## src/rtl/fetch_aligner.sv

```systemverilog
// Fetch aligner: buffers halfwords from word-aligned fetches and presents
// complete 16-bit (RVC) or 32-bit instructions with their PC.
module fetch_aligner #(
    parameter logic [31:0] RESET_PC = 32'h0000_0000
) (
    input  logic        clk,
    input  logic        rst,
    input  logic        flush,
    input  logic [31:0] flush_pc,
    input  logic        fetch_valid,
    output logic        fetch_ready,
    input  logic [31:0] fetch_data,
    output logic        out_valid,
    input  logic        out_ready,
    output logic [31:0] out_instr,
    output logic        out_rvc,
    output logic [31:0] out_pc
);

    localparam int unsigned HW_W  = 16;
    localparam int unsigned DEPTH = 3;
    localparam int unsigned CNT_W = 2;

    logic [HW_W-1:0]  hb_q [DEPTH];
    logic [HW_W-1:0]  hb_d [DEPTH];
    logic [CNT_W-1:0] count_q, count_d;
    logic [31:0]      pc_q, pc_d;
    logic             skip_lo_q, skip_lo_d;

    logic             out_fire;
    logic             fetch_fire;
    logic [CNT_W-1:0] consumed;
    logic [CNT_W-1:0] remain;

    // Handshake and presentation; reset and flush mask both handshakes.
    always_comb begin
        out_rvc     = (hb_q[0][1:0] != 2'b11);
        fetch_ready = !rst && !flush && (count_q <= 2'd1);
        out_valid   = !rst && !flush &&
                      (out_rvc ? (count_q >= 2'd1) : (count_q >= 2'd2));
        out_instr   = out_rvc ? {16'h0000, hb_q[0]} : {hb_q[1], hb_q[0]};
        out_pc      = pc_q;
    end

    // Next state: shift out consumed halfwords, then append behind the rest.
    always_comb begin
        for (int unsigned i = 0; i < DEPTH; i++) begin
            hb_d[i] = hb_q[i];
        end
        count_d    = count_q;
        pc_d       = pc_q;
        skip_lo_d  = skip_lo_q;

        fetch_fire = fetch_valid && fetch_ready;
        out_fire   = out_valid && out_ready;
        consumed   = out_fire ? (out_rvc ? 2'd1 : 2'd2) : 2'd0;
        remain     = count_q - consumed;

        unique case (consumed)
            2'd1: begin
                hb_d[0] = hb_q[1];
                hb_d[1] = hb_q[2];
            end
            2'd2: begin
                hb_d[0] = hb_q[2];
            end
            default: begin
            end
        endcase

        pc_d    = pc_q + 32'({consumed, 1'b0});
        count_d = remain;

        // fetch_ready guarantees remain <= 1, so appends stay inside the buffer
        if (fetch_fire) begin
            for (int unsigned i = 0; i < DEPTH; i++) begin
                if (CNT_W'(i) == remain) begin
                    hb_d[i] = skip_lo_q ? fetch_data[31:16] : fetch_data[15:0];
                end else if (!skip_lo_q && (CNT_W'(i) == remain + 2'd1)) begin
                    hb_d[i] = fetch_data[31:16];
                end
            end
            count_d   = remain + (skip_lo_q ? 2'd1 : 2'd2);
            skip_lo_d = 1'b0;
        end

        if (flush) begin
            count_d   = '0;
            pc_d      = {flush_pc[31:1], 1'b0};
            skip_lo_d = flush_pc[1];
        end
    end

    always_ff @(posedge clk) begin
        if (rst) begin
            count_q   <= '0;
            pc_q      <= {RESET_PC[31:1], 1'b0};
            skip_lo_q <= RESET_PC[1];
        end else begin
            count_q   <= count_d;
            pc_q      <= pc_d;
            skip_lo_q <= skip_lo_d;
        end
    end

    // Buffer data needs no reset; count qualifies every entry.
    always_ff @(posedge clk) begin
        for (int unsigned i = 0; i < DEPTH; i++) begin
            hb_q[i] <= hb_d[i];
        end
    end

endmodule

```

## config.mk

```make
export PLATFORM = ihp-sg13g2
export DESIGN_NAME = fetch_aligner
export DESIGN_NICKNAME = d
export VERILOG_FILES = /design/src/rtl/fetch_aligner.sv
export SDC_FILE = /design/constraint.sdc
export NUM_CORES = 1
export LEC_CHECK = 0
export ABC_AREA = 1
export BUFFER_PORTS_ARGS = -buffer_cell sg13g2_buf_2
export CORE_UTILIZATION = 48
export CTS_CLUSTER_DIAMETER = 100
export DETAILED_ROUTE_END_ITERATION = 8
export PLACE_DENSITY = 0.86
export SETUP_SLACK_MARGIN = 0.02
export SLEW_MARGIN = 40
export SYNTH_ARGS = -nofsm -noshare
export SYNTH_HDL_FRONTEND = slang
export SYNTH_SLANG_ARGS = --single-unit
export TNS_END_PERCENT = 1
```

## constraint.sdc

```tcl
create_clock -name clk -period 3.3 [get_ports clk]
set_input_delay 0.33 -clock clk [delete_from_list [all_inputs] [get_ports clk]]
set_output_delay 0.33 -clock clk [all_outputs]
set_load 0.01 [all_outputs]
```

==> results of run 1 <==
-- synth_stat cells (all sizes together) --
cell type,instances,area share (%)
dfrbpq,82,46
nand2,90,7.5
nand4,2,0.25
tiehi,1,0.083
a221oi,1,0.17
nand3,16,1.7
and2,17,1.8
a21o,19,2.8
buf,54,4.7
a22oi,16,2.0
a21oi,64,6.7
xnor2,12,2.0
nand2b,11,1.1
nor2b,4,0.41
inv,71,4.4
nor2,74,6.2
o21ai,110,11
nor3,6,1.0
tielo,1,0.083
-- cell families (layout without fill, tap and decap cells) --
| logic type | Yosys count | count (layout) | synth area share [%] |
|---|---|---|---|
| xor+xnor | 12 | 12 | 1.99 |
| other cells | 2 | 83 | 0.166 |
| simple gates | 220 | 220 | 19.9 |
| flops | 82 | 82 | 45.8 |
| buf+inv | 125 | 292 | 9.14 |
| compound gates | 210 | 210 | 23.0 |
-- power by group --
group	internal (mW)	switching, mW
clock	0.378	0.281
combinational	0.210	0.269
sequential	1.53	0.0588
total	2.12	0.609
-- cell type report --
class	instances	area, um^2	area share [%]
clock buffers	17	392	3.55
clock inverters	14	76.2	0.690
inverters	71	386	3.50
multi-input cells	442	3940	35.7
flip-flops and latches	82	4020	36.4
tie cells	83	602	5.46
repair buffers	190	1630	14.7
-- layout by cell type (no fill, tap or decap), drive strengths merged --
cell and instances:
tielo 1, dfrbpq 82, a21o 19, tiehi 82, inv 85, buf 207, nor2 74, and2 17
nand2 90, nand2b 11, xnor2 12, nand3 16, nor2b 4, a21oi 64, nor3 6, nand4 2
o21ai 110, a22oi 16, a221oi 1
-- path summary, 6_finish.rpt --
kind / from / to / slack (ns) / depth (start not counted)
worst max-delay path: hb_q[0][0] / out_pc[30] / 0.28 / 21
worst min-delay path: rst / out_pc[13] / 0.15 / 2
worst max register to register: hb_q[0][0] / out_pc[30] / 0.28 / 21
worst min register to register: hb_q[0][46] / hb_q[0][46] / 0.32 / 2
-- worst max-delay path: cells and delay by family (launching register included) --
family | cells | cell delay [ns]
simple gates | 16 | 2.15
buf+inv | 3 | 0.34
flops | 1 | 0.20
compound gates | 2 | 0.20
-- sequential cells by signal, indices dropped and copies added (netlist names) --
register,count
hb_q,48
out_pc,31
count_q,2
skip_lo_q,1
-- routing by layer --
| metal | GRT usage [%] | share of wire (%) | vias to the layer above |
|---|---|---|---|
| Metal5 | 0 | 0.058 | - |
| Metal2 | 24.7 | 52 | 2193 |
| Metal3 | 14.7 | 43 | 174 |
| Metal4 | 0.0943 | 4.9 | 2 |
| Metal1 | - | - | 2583 |
==> results_dict.tcl, run 1 <==
set metrics [dict create \
    routed_via_density 5.51 \
    ios 136 \
    clock_skew_ns 0.00492 \
    leakage_nw 481 \
    clk_latency_ns 0.33 \
    violations "max-fanout violations" \
    crit_chain "nand2_2 -> nand2_1 -> nand2_1 -> nand3_1 -> a21oi_2 -> nand4_1 -> buf_2 -> nor3_2 -> nand4_1 -> buf_2 -> nor3_2 -> nand3_1 -> nor3_2 -> nand3_1 -> nor3_2 -> nand3_1 -> nor3_2 -> inv_1 -> nor2_2 -> nor2_1 -> o21ai_1" \
    antenna_found_initial 0 \
    yosysSeqAreaShare_pct 45.8 \
    nWellTaps 0 \
    route.detailed.drc 0 \
    period_needed_ns 3.02 \
    gr-total-overflow 0 \
    placementRows 35 \
    fin_area_um2 11000 \
    ant_nets 0 \
    hp-class "input port to register" \
    route.layer.metal2.wl_um 10800 \
    grt_max_degree 17 \
    max_slew_margin_pct 86.0 \
    htree_levels 4 \
    drv_fanout 1 \
    start_util_pct 49.2 \
    nFillCells 971 \
    clock_path_buffers 2 \
    first_pass_iters 4 \
    hold_slack_ns 0.146 \
    coreArea_um2 17800 \
    routed_wl_um 20600 \
    finalSetupTns_ns 0 \
    cts_setup_buffers 0 \
    status "complete, but fails checks" \
    maxCapViolations 0 \
    setup_viol 0 \
    cts_inserted_buffers 17 \
    peakVddDrop_uv 3360 \
    fmax_mhz 331 \
    postPlaceCellArea_um2 10500 \
    cts_tree "built" \
    fin_util_pct 61.9 \
    cp.arrival_ns 3.22 \
    final_cell_count_no_fill 899 \
    synth_seq_cells 82 \
    powerDensity_nw_per_um2 247 \
    die_w_um 170 \
    wl_per_cell_um 22.9 \
    hold_viol 0 \
    fin_crit_sh_pct 91.6 \
    dpl.hpwl_um 16300 \
    cpMaxStageDelayCell "nor3_2" \
    gp_congestion 0.522 \
    diodes 0 \
    criticalPathCategory "register to register" \
    design.die.area_um2 29000 \
    worst_pin_slew_ns 0.352 \
    total_power_mw 2.73 \
    die_h_um 170 \
    wl_metal3_um 8820 \
    drive_above_1_share_pct 18.0 \
    num_vias 4952 \
    first_global_vias 4842 \
    grt_pass1_wl_um 31700 \
    place_inst 861 \
    syn_inst 651 \
    dp_slack_ns 0.0448 \
    avgSynthCellArea_um2 13.5 \
    fin_nets 956 \
    startpoint_type "register" \
    cts_sinks 82 \
    ys_warn_count 2 \
    cp_max_fo 8 \
    holdBufCountCts 0 \
    wl_metal4_um 1010 \
    root_buffer "buf_4" \
    syn_area_um2 8770 \
    path_clk_slew_ns 0.04 \
    grt_usage_pct 9.61 \
    slew_violations 0 \
    cp-end-kind "register" \
    drt-initial-drc-count 338 \
    worst_slack_ns 0.277 \
    worst_ep_required_time_ns 3.50 \
    crit_top_cell "nor3_2" \
    ctsResizeCount 0 \
    slowest_delay_ns 0.24 \
    ys_types 25 \
    areaGrowthSynthToFinish_pct 25.8 \
    portBuffers 133 \
]
No activity file was read; power rests on OpenSTA's default activity.
==> inputs of run 2 (changes only) <==
CORE_MARGIN = 24   (was default)
==> run 2 against run 1 <==
  * The run still ends with max-fanout violations unresolved
  * Design area shrank 0.43%
  * Clock-buffer cell count is the same
  * Sequential share of layout area grew 0.16 points
  * Final cell count down 0.78%
  * Critical endpoint unchanged
  * Highest routed layer is now Metal4
==> results_dict.tcl, run 2 (synthesis gave the netlist of run 1 again) <==
set metrics [dict create \
    status "complete, but fails checks" \
    violations "max-fanout violations" \
    drt-initial-drc-count 273 \
    root_buffer "buf_4" \
    reg2reg_from "hb_q[0][0]" \
    routed_via_density 5.41 \
    grt_usage_pct 8.31 \
    grt_max_degree 17 \
    worst_pin_slew_ns 0.324 \
    areaGrowthSynthToFinish_pct 25.3 \
    cp-endpoint "out_pc[30]" \
    first_pass_iters 4 \
    hold_viol 0 \
    placementRows 35 \
    clock_path_buffers 2 \
    postPlaceCellArea_um2 10500 \
    die_h_um 183 \
    first_global_vias 4706 \
    powerDensity_nw_per_um2 248 \
    regMostFlops "hb_q" \
    drv_fanout 1 \
    cp-end-kind "register" \
    r2r_slack_ns 0.38 \
    setup_viol 0 \
    route.detailed.drc 0 \
    routed_wl_um 20800 \
    slew_violations 0 \
    final_cell_mix "buf_2 (134), o21ai_1 (110), nand2_1 (89)" \
    design.die.area_um2 33600 \
    nWellTaps 0 \
    wl_per_cell_um 23.3 \
    peakVddDrop_uv 3040 \
    hp-class "input port to register" \
    final_common_cell "buf_2" \
    cts_tree "built" \
    htree_levels 4 \
    ios 136 \
    portBuffers 133 \
    regArea_um2 4020 \
    cp_max_fo 6 \
    leakage_nw 481 \
    worst_slack_ns 0.377 \
    num_vias 4827 \
    fin_crit_sh_pct 88.6 \
    maxCapViolations 0 \
    dp_slack_ns 0.0745 \
    cp.arrival_ns 3.14 \
    rsz0062_at_grt "false" \
    dpl.hpwl_um 16800 \
    gp_congestion 0.553 \
    grt_pass1_wl_um 31500 \
    worst_ep_required_time_ns 3.51 \
    ant_nets 0 \
    drive_above_1_share_pct 18.0 \
    coreArea_um2 17800 \
    criticalPathCategory "register to register" \
    nFillCells 979 \
    cts_inserted_buffers 17 \
    finalSetupTns_ns 0 \
    diodes 0 \
    die_w_um 183 \
    startpoint_type "register" \
    holdBufCountCts 0 \
    start_util_pct 49.2 \
    period_needed_ns 2.92 \
    largest_reg_flops 48 \
    crit_start "hb_q[0][0]" \
    path_clk_slew_ns 0.04 \
    fin_util_pct 61.6 \
    multi_input_area_um2 3940 \
    max_slew_margin_pct 87.1 \
    clock_skew_ns 0.00400 \
    r2r_cells 21 \
    fin_nets 949 \
    r2r-end "out_pc[30]" \
    antenna_found_initial 0 \
    cts_sinks 82 \
    fmax_mhz 342 \
    clk_latency_ns 0.34 \
    fin_area_um2 11000 \
    gr-total-overflow 0 \
]
## run 2: cell types whose count changed in the layout (fill, tap and decap cells not counted)
cell,before,now
buf_1,54,48
buf_2,136,134
buf_4,1,2
## run 2: power by group
part	internal [mW]	switching, mW
clock network	0.378	0.282
logic	0.211	0.265
registers	1.53	0.0601
total	2.12	0.608
## run 2: area by class of cell
cell class                 count  share of cell area, %
clock buffer                  17                   3.57
clock inverter                14                  0.693
inverter                      71                   3.52
multi-input combinational    442                   35.8
sequential                    82                   36.6
tie                           83                   5.48
timing repair buffer         183                   14.4
## run 2: worst max-delay path, cell delays in order, from the launching register on
cell and delay [ns]:
dfrbpq_1 0.20, nand2_2 0.07, nand2_1 0.07, nand2_1 0.04, nand3_1 0.10, a21oi_2 0.12, nand4_1 0.12, buf_4 0.12
nor3_2 0.13, nand4_1 0.13, buf_2 0.11, nor3_2 0.11, nand3_1 0.23, nor3_2 0.20, nand3_1 0.22, nor3_2 0.14
nand3_1 0.21, nor3_2 0.21, inv_1 0.10, nor2_2 0.07, nor2_1 0.05, o21ai_1 0.07
## run 2: per-layer routing
metal | wire length, um | track usage [%]
Metal5 | 0 | 0
Metal4 | 958 | 0
Metal3 | 9230 | 13.2
Metal2 | 10600 | 20.9
## run 2: how the worst min path moves through the flow
stage	to	cells past startpoint	slack, ns	from
after floorplan	hb_q[0][44]	2	0.29	hb_q[0][44]
after global placement	hb_q[0][45]	2	0.31	hb_q[0][45]
after detailed placement	hb_q[0][44]	2	0.31	hb_q[0][44]
after CTS	out_pc[13]	2	0.13	rst
after global routing	out_pc[13]	2	0.12	rst
final	out_pc[13]	2	0.14	rst
## run 2: repair_timing
action / 4_1_cts / 5_1_grt
gates resized for setup: 0 / 0
endpoints found under the setup margin: 0 / 6
setup buffers: 0 / 3
## run 2: metrics by stage
| stage | instances | total power [mW] | hold WS (ns) |
|---|---|---|---|
| 4_1_cts | 889 | 2.75 | 0.127 |
| 3_5_place_dp | 858 | 2.08 | 0.310 |
| 5_1_grt | 892 | 2.85 | 0.118 |
| 2_1_floorplan | 732 | 1.88 | 0.290 |
| 6_report | 892 | 2.73 | 0.142 |
| 3_3_place_gp | 858 | 2.07 | 0.305 |
